--- config.mk ---
export PLATFORM = asap7
export DESIGN_NAME = hazard_ctrl_flat
export DESIGN_NICKNAME = d
export VERILOG_FILES = /design/src/rtl/hazard_ctrl_pkg.sv /design/src/rtl/hazard_ctrl_if.sv /design/src/rtl/hazard_ctrl_fwd_match.sv /design/src/rtl/hazard_ctrl.sv /design/src/flat_wrapper.sv
export SDC_FILE = /design/constraint.sdc
export NUM_CORES = 1
export LEC_CHECK = 0
export ABC_AREA = 0
export BUFFER_PORTS_ARGS = -buffer_cell BUFx3_ASAP7_75t_R
export CORE_MARGIN = 2
export CORE_UTILIZATION = 46
export CORNER = TC
export DETAILED_ROUTE_END_ITERATION = 7
export HOLD_SLACK_MARGIN = 8.0
export PLACE_DENSITY_LB_ADDON = 0.2
export RECOVER_POWER = 50
export SYNTH_ARGS = -nofsm -noshare
export SYNTH_HDL_FRONTEND = slang
export SYNTH_SLANG_ARGS = --single-unit
--- constraint.sdc ---
# times in ps, capacitances in fF
create_clock -name clock -period 240 [get_ports clock]
set_clock_uncertainty 10 [all_clocks]
set_input_delay 12 -clock clock [delete_from_list [all_inputs] [get_ports clock]]
set_output_delay 12 -clock clock [all_outputs]
set_load 2 [all_outputs]
--- src/rtl/hazard_ctrl_pkg.sv ---
// hazard_ctrl_pkg: forwarding encodings, opcode define and shadow-slot record for hazard_ctrl
`ifndef I_TYPE_LOAD
`define I_TYPE_LOAD 7'b0000011
`endif
package hazard_ctrl_pkg;
    localparam int RA_W = 5;
    localparam int OP_W = 7;
    // Named by where the operand lives while the consumer is in EX:
    // a producer in the EX slot has reached MEM by then, one in MEM has reached WB.
    localparam logic [1:0] FWD_NONE = 2'b00;
    localparam logic [1:0] FWD_WB   = 2'b01;
    localparam logic [1:0] FWD_MEM  = 2'b10;
    typedef struct packed {
        logic            valid;
        logic [RA_W-1:0] rd;
        logic            reg_write;
        logic            is_load;
    } slot_t;
endpackage

--- src/rtl/hazard_ctrl_if.sv ---
// hazard_ctrl_if: decode-slot info, pipeline controls and forward selects between pipeline and hazard_ctrl
// slave  (hazard_ctrl): takes d_*, branch_taken, ext_stall; drives forward selects, stall_FD, bubble_E, flush_FD
// master (pipeline)   : the reverse
interface hazard_ctrl_if #(
    parameter int REG_ADDR_W = 5,
    parameter int OPCODE_W   = 7
);
    logic                  d_valid;
    logic [REG_ADDR_W-1:0] d_rs1;
    logic [REG_ADDR_W-1:0] d_rs2;
    logic                  d_rs1_used;
    logic                  d_rs2_opb;
    logic                  d_rs2_store;
    logic [REG_ADDR_W-1:0] d_rd;
    logic                  d_reg_write;
    logic [OPCODE_W-1:0]   d_opcode;
    logic                  branch_taken;
    logic                  ext_stall;
    logic [1:0]            forward_select_A;
    logic [1:0]            forward_select_B;
    logic [1:0]            forward_store;
    logic                  stall_FD;
    logic                  bubble_E;
    logic                  flush_FD;
    modport slave (
        input  d_valid, d_rs1, d_rs2, d_rs1_used, d_rs2_opb, d_rs2_store,
        input  d_rd, d_reg_write, d_opcode, branch_taken, ext_stall,
        output forward_select_A, forward_select_B, forward_store,
        output stall_FD, bubble_E, flush_FD
    );
    modport master (
        output d_valid, d_rs1, d_rs2, d_rs1_used, d_rs2_opb, d_rs2_store,
        output d_rd, d_reg_write, d_opcode, branch_taken, ext_stall,
        input  forward_select_A, forward_select_B, forward_store,
        input  stall_FD, bubble_E, flush_FD
    );
endinterface

--- src/rtl/hazard_ctrl_fwd_match.sv ---
// fwd_match: combinational forward select for one source index against the EX and MEM shadow slots
// src: source register index; ex, mem: shadow slots; sel: FWD_MEM / FWD_WB / FWD_NONE
module fwd_match
    import hazard_ctrl_pkg::*;
(
    input  logic [RA_W-1:0] src,
    input  slot_t           ex,
    input  slot_t           mem,
    output logic [1:0]      sel
);
    logic ex_hit, mem_hit, unused_ld;
    assign ex_hit    = ex.valid && ex.reg_write && ex.rd != '0 && ex.rd == src;
    assign mem_hit   = mem.valid && mem.reg_write && mem.rd != '0 && mem.rd == src;
    assign sel       = ex_hit ? FWD_MEM : mem_hit ? FWD_WB : FWD_NONE;
    assign unused_ld = ex.is_load ^ mem.is_load;
endmodule

--- src/rtl/hazard_ctrl.sv ---
// hazard_ctrl: execute-stage forwarding selects plus front-end stall/bubble/flush from a shadow EX/MEM/WB pipeline
// clock, reset (async, active high); hz: hazard_ctrl_if.slave (decode info in, controls and selects out)
// LOAD_USE_STALL_EN: adds the RUN/LU_STALL FSM that stalls one cycle on a load-use hazard
module hazard_ctrl
    import hazard_ctrl_pkg::*;
#(
    parameter int REG_ADDR_W = RA_W,
    parameter int OPCODE_W   = OP_W
)(
    input logic          clock,
    input logic          reset,
    hazard_ctrl_if.slave hz
);
    logic [REG_ADDR_W-1:0] rs1, rs2, rd;
    logic [OPCODE_W-1:0]   opc;
    slot_t                 ex, mem, wb, ex_nxt;
    logic [1:0]            m_a, m_b, m_s, g_a, g_b, g_s;
    logic                  flush, lu_stall, load_ex, unused_wb;
    assign rs1 = hz.d_rs1;
    assign rs2 = hz.d_rs2;
    assign rd  = hz.d_rd;
    assign opc = hz.d_opcode;
    fwd_match u_a (.src(rs1), .ex(ex), .mem(mem), .sel(m_a));
    fwd_match u_b (.src(rs2), .ex(ex), .mem(mem), .sel(m_b));
    fwd_match u_s (.src(rs2), .ex(ex), .mem(mem), .sel(m_s));
    assign g_a = hz.d_rs1_used  ? m_a : FWD_NONE;
    assign g_b = hz.d_rs2_opb   ? m_b : FWD_NONE;
    assign g_s = hz.d_rs2_store ? m_s : FWD_NONE;
    // A flush with ext_stall high is deferred; upstream keeps branch_taken until the freeze ends.
    assign flush = hz.branch_taken && !hz.ext_stall;
`ifdef LOAD_USE_STALL_EN
    localparam logic [0:0] RUN      = 1'b0;
    localparam logic [0:0] LU_STALL = 1'b1;
    logic [0:0] state;
    logic       lu_hit;
    // A gated FWD_MEM select means the EX-slot instruction feeds a used source.
    assign lu_hit   = state == RUN && hz.d_valid && ex.is_load &&
                      (g_a == FWD_MEM || g_b == FWD_MEM || g_s == FWD_MEM);
    assign lu_stall = lu_hit && !hz.branch_taken;
    always_ff @(posedge clock or posedge reset) begin
        if (reset) state <= RUN;
        else if (!hz.ext_stall) state <= lu_stall ? LU_STALL : RUN;
    end
`else
    assign lu_stall = 1'b0;
`endif
    assign load_ex     = hz.d_valid && !lu_stall && !flush;
    assign ex_nxt      = {load_ex, rd, hz.d_reg_write, opc == `I_TYPE_LOAD};
    assign hz.stall_FD = !reset && (hz.ext_stall || lu_stall);
    assign hz.bubble_E = !reset && lu_stall && !hz.ext_stall;
    assign hz.flush_FD = !reset && flush;
    // The WB slot only records retirement; the register file writes before it reads.
    assign unused_wb   = ^wb;
    // Selects follow their instruction into EX; a bubble entering EX carries no forwarding.
    always_ff @(posedge clock or posedge reset) begin
        if (reset) begin
            ex                  <= '0;
            mem                 <= '0;
            wb                  <= '0;
            hz.forward_select_A <= FWD_NONE;
            hz.forward_select_B <= FWD_NONE;
            hz.forward_store    <= FWD_NONE;
        end else if (!hz.ext_stall) begin
            wb                  <= mem;
            mem                 <= ex;
            ex                  <= ex_nxt;
            hz.forward_select_A <= load_ex ? g_a : FWD_NONE;
            hz.forward_select_B <= load_ex ? g_b : FWD_NONE;
            hz.forward_store    <= load_ex ? g_s : FWD_NONE;
        end
    end
endmodule
--- src/flat_wrapper.sv ---
// flat-port wrapper written by rule: the top's interface ports become plain ports
module hazard_ctrl_flat import hazard_ctrl_pkg::*;
#(
    parameter int REG_ADDR_W = RA_W,
    parameter int OPCODE_W   = OP_W
)
  (clock, reset, hz_d_valid, hz_d_rs1, hz_d_rs2, hz_d_rs1_used, hz_d_rs2_opb, hz_d_rs2_store, hz_d_rd, hz_d_reg_write, hz_d_opcode, hz_branch_taken, hz_ext_stall, hz_forward_select_A, hz_forward_select_B, hz_forward_store, hz_stall_FD, hz_bubble_E, hz_flush_FD);
  hazard_ctrl_if #(.REG_ADDR_W(REG_ADDR_W), .OPCODE_W(OPCODE_W)) hz_i ();
  input logic clock;
  input logic reset;
  input wire logic [$bits(hz_i.d_valid)-1:0] hz_d_valid;
  input wire logic [$bits(hz_i.d_rs1)-1:0] hz_d_rs1;
  input wire logic [$bits(hz_i.d_rs2)-1:0] hz_d_rs2;
  input wire logic [$bits(hz_i.d_rs1_used)-1:0] hz_d_rs1_used;
  input wire logic [$bits(hz_i.d_rs2_opb)-1:0] hz_d_rs2_opb;
  input wire logic [$bits(hz_i.d_rs2_store)-1:0] hz_d_rs2_store;
  input wire logic [$bits(hz_i.d_rd)-1:0] hz_d_rd;
  input wire logic [$bits(hz_i.d_reg_write)-1:0] hz_d_reg_write;
  input wire logic [$bits(hz_i.d_opcode)-1:0] hz_d_opcode;
  input wire logic [$bits(hz_i.branch_taken)-1:0] hz_branch_taken;
  input wire logic [$bits(hz_i.ext_stall)-1:0] hz_ext_stall;
  output wire logic [$bits(hz_i.forward_select_A)-1:0] hz_forward_select_A;
  output wire logic [$bits(hz_i.forward_select_B)-1:0] hz_forward_select_B;
  output wire logic [$bits(hz_i.forward_store)-1:0] hz_forward_store;
  output wire logic [$bits(hz_i.stall_FD)-1:0] hz_stall_FD;
  output wire logic [$bits(hz_i.bubble_E)-1:0] hz_bubble_E;
  output wire logic [$bits(hz_i.flush_FD)-1:0] hz_flush_FD;
  assign hz_i.d_valid = hz_d_valid;
  assign hz_i.d_rs1 = hz_d_rs1;
  assign hz_i.d_rs2 = hz_d_rs2;
  assign hz_i.d_rs1_used = hz_d_rs1_used;
  assign hz_i.d_rs2_opb = hz_d_rs2_opb;
  assign hz_i.d_rs2_store = hz_d_rs2_store;
  assign hz_i.d_rd = hz_d_rd;
  assign hz_i.d_reg_write = hz_d_reg_write;
  assign hz_i.d_opcode = hz_d_opcode;
  assign hz_i.branch_taken = hz_branch_taken;
  assign hz_i.ext_stall = hz_ext_stall;
  assign hz_forward_select_A = hz_i.forward_select_A;
  assign hz_forward_select_B = hz_i.forward_select_B;
  assign hz_forward_store = hz_i.forward_store;
  assign hz_stall_FD = hz_i.stall_FD;
  assign hz_bubble_E = hz_i.bubble_E;
  assign hz_flush_FD = hz_i.flush_FD;
  hazard_ctrl #(.REG_ADDR_W(REG_ADDR_W), .OPCODE_W(OPCODE_W)) u_core (.clock(clock), .reset(reset), .hz(hz_i));
endmodule
## Yosys cells after proc, flatten, opt, wreduce, memory -nomap -nowiden

Index checks and enable logic that the tools add are counted.

| word-level totals | value |
|---|---|
| ROM bits | 0 |
| bits in writable memories | 0 |
| logic and storage cells | 40 |
| bits of input ports | 31 |
| bits in latches | 0 |
| memories kept | 0 |
| register bits after elaboration | 20 |
| output and inout bits | 9 |

| operators by class | value |
|---|---|
| order comparisons | 0 |
| shift-type cells | 0 |
| reductions and logical operators | 17 |
| multipliers | 0 |
| div/mod/pow operators | 0 |
| multiplexer cells | 10 |
| bitwise operators | 0 |
| eq/ne operators | 4 |
| add/subtract/negate cells | 0 |

Operators with widths:

| operator | number |
|---|---|
| 5-bit == test | 4 |
| 2-bit 2-to-1 mux | 8 |
| 1-bit logical AND | 12 |
| 5-bit nonzero test | 2 |
| 1-bit logical NOT | 3 |
| 1-bit 2-to-1 mux | 2 |

## Logic depth before layout (Yosys ltp)

Gate-level depths: netlist of run 1.

| depth | value |
|---|---|
| word-level depth | 7 |
| mapped depth | 5 |
| mapped depth without buffers | 4 |

## Cells and area by module

Synthesis of run 1 repeated with hierarchy kept, for this count alone.

| unflattened totals | value |
|---|---|
| cells, all modules | 172 |
| area total of the unflattened synthesis | 23.561 um^2 |

Modules (own cells, without submodules):

| module | seq. area each (um^2) | area each (um^2) | times used | cells each |
|---|---|---|---|---|
| hazard_ctrl | 8.340 | 14.770 | 1 | 103 |
| fwd_match | 0.000 | 2.931 | 3 | 23 |

## Worst setup path after synthesis of run 1

Ideal clock, no wire load.

| timing path | value |
|---|---|
| path type | flip-flop to flip-flop |
| start | register, netlist name u_core.ex[3] |
| end | register, netlist name u_core.hz.forward_select_A[1] |
| required time | 210.9 ps |
| arrival | 208.4 ps |
| cell stages (with the launch flop) | 5 |
| setup slack | 2.5 ps |
| setup time | 19.1 ps |
| clock period less this slack | 237.5 ps |
| path buffers | 0 |
| cells stage by stage | DFFASRHQNx1 > XOR2x2 > AND5x1 > AND4x1 > AO21x1 |

| on the way | value |
|---|---|
| longest elaborated chain between the ends | 6 |
| elaborated cells between the ends (all ways) | 7 |
| those cells by class | 1 x eq/ne; 3 x mux; 3 x reduce/logical |

Ends and longest elaborated chain:

| what | line | text |
|---|---|---|
| 5-bit nonzero test | hazard_ctrl_fwd_match.sv:12 | `assign ex_hit = ex.valid && ex.reg_write && ex.rd != '0 && ex.rd == src;` |
| 1-bit logical AND | hazard_ctrl_fwd_match.sv:12 |  |
| 1-bit logical AND * | hazard_ctrl_fwd_match.sv:12 |  |
| 2-bit 2-to-1 mux * | hazard_ctrl_fwd_match.sv:14 | `assign sel = ex_hit ? FWD_MEM : mem_hit ? FWD_WB : FWD_NONE;` |
| 2-bit 2-to-1 mux * | hazard_ctrl.sv:26 | `assign g_a = hz.d_rs1_used ? m_a : FWD_NONE;` |
| 2-bit 2-to-1 mux * | hazard_ctrl.sv:67 | `hz.forward_select_A <= load_ex ? g_a : FWD_NONE;` |

Mark *: on every way between the ends. The rest lies on a longest branch, timed or not.
A chain may end at the register's enable or synchronous reset.

## Final worst setup path of run 1

| timing path | value |
|---|---|
| start | register, netlist name u_core.ex[3] |
| end | register, netlist name u_core.hz.forward_select_A[1] |

| on the way | value |
|---|---|
| longest elaborated chain between the ends | 6 |
| elaborated cells between the ends (all ways) | 7 |
| those cells by class | 1 x eq/ne; 3 x mux; 3 x reduce/logical |

Ends and longest elaborated chain:

| what | line |
|---|---|
| 5-bit nonzero test | hazard_ctrl_fwd_match.sv:12 |
| 1-bit logical AND | hazard_ctrl_fwd_match.sv:12 |
| 1-bit logical AND * | hazard_ctrl_fwd_match.sv:12 |
| 2-bit 2-to-1 mux * | hazard_ctrl_fwd_match.sv:14 |
| 2-bit 2-to-1 mux * | hazard_ctrl.sv:26 |
| 2-bit 2-to-1 mux * | hazard_ctrl.sv:67 |

Marks and branches as above.

==> flow_summary.ini, run 1 <==
[outcome]
status = complete, but fails checks
failing_checks = setup timing

[clock_network]
tritoncts.num_buffers = 3
htree_levels = 1
clock_sinks = 20
cts_tree = built
root_buffer = BUFx2_ASAP7_75t_R
worst_skew_pair.late_latency_ps = 47
clk_pin_slew_ps = 35
ctsLongestPathBuffers = 2

[sta]
slew-limit-headroom_pct = 75.84
grt_setup_unrepaired = true
finalSetupViolCount = 3
minimum_setup_slack_in_the_final_design_ps = -2.658
fmax_ghz = 4.121
timing.final.hold_violations = 0
final_min_period_over_clock_period_pct = 101.1
post-route-min-period_ps = 242.7
worstMarginPinSlew_ps = 77.31
slew_violations = 0

[power]
power_density_nw_per_um2 = 8741
max-vdd-ir-drop_uv = 3172
p_leak_uw = 0.01960

[worst_hold_path]
worst_hold_path_type = input pin to flop
min-delay-start = hz_branch_taken
timing.hold.worst_path_depth = 4
min_delay_worst_endpoint = u_core.hz.forward_store[1]

[cells_and_area]
design.final.nets = 243
final_layout_size_suffix_gt1_share_pct = 58.29
fillCellCount = 185
area.growth.synth_to_final_pct = 52.02
finalCoreUtilization_pct = 73.42
insertedDiodeCount = 0

[routing]
drtAntennaViolNets = 0
detail_route.vias_per_cell = 5.518
routed_wl_um = 403
drc = 0
post_drt_wl_per_cell_um = 1.580
first_pass_iters = 2
via_count = 1407
first_iter_violations = 16

[floorplan]
boundaryPins = 40
die_w_um = 10.14
placeableCoreArea_sq_um = 35.93
design.die.area_sq_um = 102.8
floorplan.initialDensity_pct = 48.30
chipHeight_um = 10.14
row_count = 22

[placed_design]
dp_hpwl_um = 311.6
finalWeightedCongestion = 0.5045
portBuffers = 31
setup_slack_at_placement_ps = -4.988

[synth]
synth_cells = 111
yosys_warnings = 1
top_reg_cell_synth = DFFASRHQNx1_ASAP7_75t_R
syn_area_sq_um = 17.35
synth.yosys.seq_area_share_pct = 43.70
syn_avg_cell_area_sq_um = 0.1563
synth_top_area_share_pct = 43.70
netlist-cell-type-count = 25
ys_seq_elements = 20
synth.area.top_cells = DFFASRHQNx1_ASAP7_75t_R 44%, XOR2x2_ASAP7_75t_R 14%, AND2x2_ASAP7_75t_R 5.0%
synthArstFlopShare_pct = 100.0
synth.cells.most_frequent = 20 x DFFASRHQNx1_ASAP7_75t_R, 15 x XOR2x2_ASAP7_75t_R, 10 x AND2x2_ASAP7_75t_R
synthDominantAreaCellType = DFFASRHQNx1_ASAP7_75t_R
synth_most_common_cell = DFFASRHQNx1_ASAP7_75t_R

[global_routing]
grt_start_max_net_pins = 29
grtUsageTotal_pct = 5.000
number_of_global_route_vias_before_repair = 1373
grt_first_pass_wirelength_um = 654
total_overflow_reported_by_the_global_router = 0

[worst_setup_path]
crit-reg2reg-capture = u_core.hz.forward_select_A[1]
worst_setup_path_category = flop to flop
critPathMaxStageDelay_ps = 84
critical_path.cell_chain = XOR2x2 -> AND5x2 -> AND4x1 -> AO21x1
reg2reg_slack_ps = -3
cp_slowest_cell = DFFASRHQNx1_ASAP7_75t_R
critPathRequiredTime_ps = 261
cp-end-kind = flop
critPathArrivalTime_ps = 264
worst-path-max-fanout = 4
worst_r2r_startpoint = u_core.ex[3]
start_kind = flop
rr_worst_depth = 4

[run]
cap_viol_max_count = 0
cell families (layout without fill, tap and decap cells):
| logic type | Yosys count | after routing | share of synthesized area [%] |
|---|---|---|---|
| xor gates and xnor gates | 18 | 18 | 16.81 |
| other | 2 | 21 | 0.5042 |
| and+or+nand+nor | 32 | 32 | 17.82 |
| buffers and inverters | 16 | 97 | 5.966 |
| AOI/OAI and AO/OA | 23 | 23 | 15.21 |
| DFF | 20 | 20 | 43.70 |
cells in the final DEF, fill, tap and decap left out:
cell type	synthesis	final
AND2x2_ASAP7_75t_R	10	10
AND3x1_ASAP7_75t_R	4	4
AND4x1_ASAP7_75t_R	4	4
AND5x2_ASAP7_75t_R	0	2
AO21x1_ASAP7_75t_R	2	2
AO221x1_ASAP7_75t_R	1	1
AO32x1_ASAP7_75t_R	5	5
AOI211x1_ASAP7_75t_R	1	1
AOI21x1_ASAP7_75t_R	6	6
BUFx2_ASAP7_75t_R	4	38
BUFx3_ASAP7_75t_R	0	48
BUFx8_ASAP7_75t_R	0	1
DFFASRHQNx1_ASAP7_75t_R	20	20
INVx1_ASAP7_75t_R	9	9
INVx2_ASAP7_75t_R	1	1
NAND2x1_ASAP7_75t_R	8	8
NOR3x1_ASAP7_75t_R	2	2
OA21x2_ASAP7_75t_R	7	7
OAI22x1_ASAP7_75t_R	1	1
OR3x1_ASAP7_75t_R	1	1
OR5x1_ASAP7_75t_R	1	1
TIEHIx1_ASAP7_75t_R	1	20
TIELOx1_ASAP7_75t_R	1	1
XNOR2x1_ASAP7_75t_R	2	2
XNOR2x2_ASAP7_75t_R	1	1
XOR2x2_ASAP7_75t_R	15	15
final cells by class:
type	instances	area, sq um	share of cell area, %
Clock buffer	4	0.3937	1.493
Tap cell	44	1.283	4.865
Timing Repair Buffer	83	6.751	25.59
Multi-Input combinational cell	73	8.996	34.11
Tie cell	21	0.9185	3.483
Inverter	10	0.4520	1.714
Sequential cell	20	7.582	28.75
report_power, final:
group          internal (uW)  switching [uW]  leakage, uW
Sequential              81.6            8.92      0.00344
Combinational           50.9            31.3       0.0157
Clock                   26.9            31.0     0.000443
Total                    159            71.1       0.0196
routing by layer:
metal	global-route usage (%)	share of wire, %	wire [um]
M7	0	0	0
M6	0	0	0
M5	1.907	5.7	23
M4	1.771	8.4	34
M3	10.53	49	199
M2	9.986	36	145
critical path, delay by kind of cell (launching register included):
| family | cells | cell delay, ps |
|---|---|---|
| compound gates | 1 | 17 |
| xor+xnor | 1 | 43 |
| flops | 1 | 84 |
| simple gates | 2 | 71 |
per-stage QoR:
stage	total power [uW]	std cells	setup TNS, ps	hold slack [ps]	instance area (sq um)
after floorplan	139.0	130	0	12.09	18.18
after global placement	159.7	215	-6.121	27.53	22.99
after detailed placement	161.0	215	-10.20	27.72	22.99
after CTS	231.2	255	-5.123	8.075	26.43
after global routing	237.2	255	-29.14	8.835	26.38
final	230.5	255	-7.000	10.58	26.38
sequential cells by signal (all words and copies together) (netlist names):
register / count
u_core.hz.forward_select_B: 2
u_core.hz.forward_select_A: 2
u_core.ex: 7
u_core.hz.forward_store: 2
u_core.mem: 7
worst max-delay path by stage:
| stage | from | to | slack [ps] |
|---|---|---|---|
| 2_1_floorplan | u_core.ex[3] | u_core.hz.forward_select_A[1] | 2 |
| 3_3_place_gp | u_core.ex[3] | u_core.hz.forward_select_A[1] | -4 |
| 4_1_cts | u_core.ex[6] | u_core.hz.forward_select_A[1] | -3 |
| 6_report | u_core.ex[3] | u_core.hz.forward_select_A[1] | -3 |
| 3_5_place_dp | u_core.ex[3] | u_core.hz.forward_select_A[1] | -5 |
| 5_1_grt | u_core.ex[6] | u_core.hz.forward_select_B[0] | -7 |
repair_timing:
| action | 4_1_cts | 5_1_grt |
|---|---|---|
| endpoints found under the hold margin | 39 | 0 |
| setup buffers | 5 | 0 |
| pin swaps | 3 | 6 |
| hold buffers | 31 | 0 |
| endpoints found under the setup margin | 5 | 6 |
| gates resized for setup | 2 | 0 |
(Power assumes the default switching activity.)
==> run 2, diff against run 1 <==
CORE_UTILIZATION = 47   (was 46)
==> flow_summary.ini, run 2 (same netlist as run 1, synthesis figures left out) <==
[sta]
fmax_ghz = 4.105
worstMarginPinSlew_ps = 77.65
grt_setup_unrepaired = true
post-route-min-period_ps = 243.6
finalSetupViolCount = 3
slew_violations = 0
timing.final.hold_violations = 0
final_min_period_over_clock_period_pct = 101.5
slew-limit-headroom_pct = 75.73
minimum_setup_slack_in_the_final_design_ps = -3.634

[placed_design]
portBuffers = 31
finalWeightedCongestion = 0.5030
setup_slack_at_placement_ps = -6.278
dp_hpwl_um = 307.8

[cells_and_area]
final_layout_size_suffix_gt1_share_pct = 57.00
fillCellCount = 183
largest_registers = u_core.ex: 7 flops, u_core.mem: 7 flops
area.growth.synth_to_final_pct = 48.57
layout_common_cells = 43 x BUFx3_ASAP7_75t_R, 39 x BUFx2_ASAP7_75t_R, 20 x DFFASRHQNx1_ASAP7_75t_R, 20 x TIEHIx1_ASAP7_75t_R, 15 x XOR2x2_ASAP7_75t_R
mostFrequentLayoutCell = BUFx3_ASAP7_75t_R
ff_latch_area_sq_um = 7.582
finalCoreUtilization_pct = 75.85
insertedDiodeCount = 0
design.final.nets = 239
multi_input_comb_area_sq_um = 8.821

[outcome]
failing_checks = setup timing
status = complete, but fails checks

[routing]
drc = 0
drt-m2-wl_um = 135
first_pass_iters = 2
routed_wl_um = 393
routed-wl-m4_um = 39
detail_route.vias_per_cell = 5.386
drtAntennaViolNets = 0
first_iter_violations = 2
via_count = 1341
post_drt_wl_per_cell_um = 1.578
m3RoutedLength_um = 189

[worst_setup_path]
start_kind = flop
worst-path-max-fanout = 5
reg2reg_slack_ps = -4
critPathRequiredTime_ps = 275
cp-end-kind = flop
worst_r2r_startpoint = u_core.ex[6]
rr_worst_depth = 4
cp_slowest_cell = DFFASRHQNx1_ASAP7_75t_R
worst_setup_path_category = flop to flop
critPathArrivalTime_ps = 279
critical_path.cell_chain = XNOR2x1 -> OR5x1 -> OR3x1 -> AO32x1
crit-reg2reg-capture = u_core.hz.forward_select_B[0]
critPathMaxStageDelay_ps = 87

[floorplan]
design.die.area_sq_um = 101.5
boundaryPins = 40
placeableCoreArea_sq_um = 33.99
chipHeight_um = 10.08
floorplan.initialDensity_pct = 51.05
die_w_um = 10.08
row_count = 21

[clock_network]
clock_sinks = 20
htree_levels = 1
tritoncts.num_buffers = 3
cts_tree = built
root_buffer = BUFx2_ASAP7_75t_R
clk_pin_slew_ps = 36
ctsLongestPathBuffers = 2
worst_skew_pair.late_latency_ps = 48

[global_routing]
grt_start_max_net_pins = 29
number_of_global_route_vias_before_repair = 1349
grt_first_pass_wirelength_um = 627
total_overflow_reported_by_the_global_router = 0
grtUsageTotal_pct = 4.931

[worst_hold_path]
min_delay_worst_endpoint = u_core.mem[2]
worst_hold_path_type = input pin to flop
min-delay-start = hz_ext_stall
timing.hold.worst_path_depth = 5

[power]
p_leak_uw = 0.01907
max-vdd-ir-drop_uv = 2694
power_density_nw_per_um2 = 8796

[run]
cap_viol_max_count = 0
## run 2: cell count changes in the layout (fill, tap and decap cells not counted)
cell	delta
BUFx3_ASAP7_75t_R	-5
BUFx2_ASAP7_75t_R	+1
AND5x1_ASAP7_75t_R	+1
AND5x2_ASAP7_75t_R	-1
## run 2: report_power, final
group	leakage (uW)	internal, uW	switching [uW]	total, uW
sequential	0.00344	81.6	9.10	90.7
combinational	0.0152	48.4	29.4	77.8
clock	0.000443	26.9	31.4	58.3
total	0.0191	157	69.9	227
## run 2: what timing repair did
item,4_1_cts,5_1_grt
pin swaps,6,5
resized for setup,1,0
setup buffers,1,1
endpoints found under the setup margin,3,4
hold endpoints to repair,28,0
hold buffers,33,0
## run 2: how the worst max path moves through the flow
| stage | startpoint | end | slack [ps] |
|---|---|---|---|
| finish | u_core.ex[6] | u_core.hz.forward_select_B[0] | -4 |
| global route | u_core.ex[6] | u_core.hz.forward_select_B[0] | -6 |
| CTS | u_core.ex[6] | u_core.hz.forward_store[0] | -5 |
| detailed placement | u_core.ex[6] | u_core.hz.forward_select_A[1] | -6 |
| global placement | u_core.ex[6] | u_core.hz.forward_select_A[1] | -3 |
| floorplan | u_core.ex[3] | u_core.hz.forward_select_A[1] | 2 |
## run 2: area by class of cell
class / count / area share (%)
multi-input cells: 73 / 34.22
repair buffers: 79 / 24.77
tie cells: 21 / 3.563
inverters: 10 / 1.753
clock buffers: 4 / 1.527
flip-flops and latches: 20 / 29.41
well taps: 42 / 4.751
## run 2: worst max-delay path, delay by kind of cell (launching register included)
| family | cells | cell delay (ps) |
|---|---|---|
| flip-flops | 1 | 87 |
| XOR/XNOR | 1 | 31 |
| AND/OR/NAND/NOR | 2 | 83 |
| AO/OA/AOI/OAI | 1 | 30 |
## run 2: through the flow
| stage | instance area [sq um] | hold WS, ps | total power (uW) | TNS, ps | std cells |
|---|---|---|---|---|---|
| CTS | 25.73 | 10.17 | 227.3 | -9.832 | 248 |
| detailed placement | 22.67 | 25.22 | 159.4 | -8.629 | 210 |
| global route | 25.78 | 11.12 | 233.3 | -18.91 | 249 |
| global placement | 22.67 | 24.80 | 158.3 | -3.479 | 210 |
| finish | 25.78 | 11.05 | 226.7 | -8.610 | 249 |
| floorplan | 18.18 | 12.09 | 139.0 | 0 | 130 |
## run 2: routing by layer
layer | GRT usage, % | share of wire [%] | vias up
M4 | 2.132 | 9.9 | 22
M6 | 0 | 0 | 0
M3 | 10.06 | 48 | 76
M2 | 9.179 | 34 | 701
M7 | 0 | 0 | -
M5 | 2.772 | 7.4 | 0
M1 | - | - | 542
==> run 3, diff against run 2 <==
CELL_PAD_IN_SITES_DETAIL_PLACEMENT = 0   (was default)
CELL_PAD_IN_SITES_GLOBAL_PLACEMENT = 1   (was default)
CORE_UTILIZATION = 37   (was 47)
==> flow_summary.ini, run 3 (same netlist as run 1, synthesis figures left out) <==
[global_routing]
grt_first_pass_wirelength_um = 637
grtUsageTotal_pct = 4.138
total_overflow_reported_by_the_global_router = 0
number_of_global_route_vias_before_repair = 1306
grt_start_max_net_pins = 29

[clock_network]
cts_tree = built
tritoncts.num_buffers = 3
ctsLongestPathBuffers = 2
clock_sinks = 20
root_buffer = BUFx2_ASAP7_75t_R
worst_skew_pair.late_latency_ps = 47
clk_pin_slew_ps = 35
htree_levels = 1

[sta]
slew_violations = 0
timing.final.hold_violations = 0
slew-limit-headroom_pct = 75.87
grt_setup_unrepaired = true
finalSetupViolCount = 0
fmax_ghz = 4.173
worstMarginPinSlew_ps = 77.21
post-route-min-period_ps = 239.6
final_min_period_over_clock_period_pct = 99.85

[cells_and_area]
area.growth.synth_to_final_pct = 48.57
post-route-cell-area_sq_um = 25.78
design.final.nets = 237
final_layout_size_suffix_gt1_share_pct = 56.59
layout_common_cells = 41 x BUFx3_ASAP7_75t_R, 39 x BUFx2_ASAP7_75t_R, 20 x DFFASRHQNx1_ASAP7_75t_R, 20 x TIEHIx1_ASAP7_75t_R, 15 x XOR2x2_ASAP7_75t_R
insertedDiodeCount = 0
mostFrequentLayoutCell = BUFx3_ASAP7_75t_R
largest_registers = u_core.ex: 7 flops, u_core.mem: 7 flops
finalCoreUtilization_pct = 58.93
fillCellCount = 254

[floorplan]
boundaryPins = 40
floorplan.initialDensity_pct = 39.67
design.die.area_sq_um = 117.7
row_count = 24
chipHeight_um = 10.85
die_w_um = 10.85
placeableCoreArea_sq_um = 43.74

[power]
p_int_uw = 155.9
clkPwrFrac_pct = 25.5
power_density_nw_per_um2 = 8703
switching_fraction_pct = 30.51
pwr-share-comb_pct = 34.0
net-switching-power_uw = 68.45
power.sequential.fraction_pct = 40.4
post-layout-total-power_uw = 224.3
max-vdd-ir-drop_uv = 2143
p_leak_uw = 0.01885

[worst_setup_path]
critPathRequiredTime_ps = 277
critPathArrivalTime_ps = 277
worst-path-max-fanout = 5
cp-end-kind = flop
start_kind = flop
worst_setup_path_category = flop to flop
rr_worst_depth = 4

[worst_hold_path]
timing.hold.worst_path_depth = 4
worst_hold_path_type = input pin to flop

[routing]
post_drt_wl_per_cell_um = 1.530
detail_route.vias_per_cell = 5.296
via_count = 1340
first_pass_iters = 2
drc = 0
first_iter_violations = 9
drtAntennaViolNets = 0
routed_wl_um = 387

[run]
cap_viol_max_count = 0

[outcome]
status = completed

[placed_design]
finalWeightedCongestion = 0.5111
portBuffers = 31
dpl_cell_area_sq_um = 22.58
dp_hpwl_um = 302.8
==> run 3: changes by cell type in the layout (fill, tap and decap cells not counted), sizes merged <==
cell / before / now
BUF: 83 / 81
==> run 3: repair_timing <==
action | in CTS | in global routing
hold endpoints to repair | 28 | 0
hold buffers | 33 | 0
gates resized for setup | 1 | 0
pin swaps | 7 | 1
gates cloned | 0 | 0
endpoints found under the setup margin | 4 | 5
setup buffers | 2 | 1
==> run 3: layer usage <==
layer,up-vias,routed length [um],GRT usage (%)
M7,-,0,0
M6,0,0,0
M5,0,14,1.466
M4,16,38,2.125
M3,67,185,7.968
M2,718,150,8.625
M1,539,-,-
==> run 3: cell type report <==
type                       instances  area, sq um  share of cell area (%)
clock buffer                       4       0.3937                   1.527
timing repair buffer              77        6.211                   24.10
inverter                          10       0.4520                   1.753
multi-input combinational         73        8.821                   34.22
sequential                        20        7.582                   29.41
tie                               21       0.9185                   3.563
tap                               48        1.400                   5.430
==> run 3: worst paths after layout <==
| kind | slack (ps) | endpoint | from |
|---|---|---|---|
| min in group asynchronous | 20 | u_core.ex[2] | reset |
| worst min-delay path | 9 | u_core.hz.forward_select_B[1] | hz_branch_taken |
| worst max register to register | 0.4 | u_core.hz.forward_select_B[0] | u_core.ex[6] |
| worst min register to register | 56 | u_core.hz.forward_select_B[1] | u_core.hz.forward_select_B[1] |
| worst max-delay path | 0.4 | u_core.hz.forward_select_B[0] | u_core.ex[6] |
| max in group asynchronous | 175 | u_core.mem[6] | reset |
==> run 3: worst max-delay path: stages (launching register included) <==
cell	delay [ps]
DFFASRHQNx1_ASAP7_75t_R	86
XNOR2x1_ASAP7_75t_R	30
OR5x1_ASAP7_75t_R	50
OR3x1_ASAP7_75t_R	34
AO32x1_ASAP7_75t_R	29
==> run 3: power by group through the flow <==
stage / combinational [uW] / clock [uW] / sequential, uW
2_1_floorplan: 46.7 / 0 / 92.3
3_3_place_gp: 62.8 / 0 / 93.9
3_5_place_dp: 63.2 / 0 / 93.9
4_1_cts: 76.3 / 57.9 / 90.8
5_1_grt: 80.2 / 60.3 / 91.2
6_report: 76.3 / 57.3 / 90.7
==> run 3: per-stage QoR <==
stage                     worst slack (ps)  cells  setup TNS [ps]  hold slack, ps
after CTS                           -1.249    252          -3.720           8.961
after floorplan                      2.499    130               0           12.09
after detailed placement            -5.363    213          -7.346           27.38
after global placement              -3.972    213          -4.154           26.97
final                               0.3583    253               0           9.124
after global routing                -4.355    253          -12.74           10.48
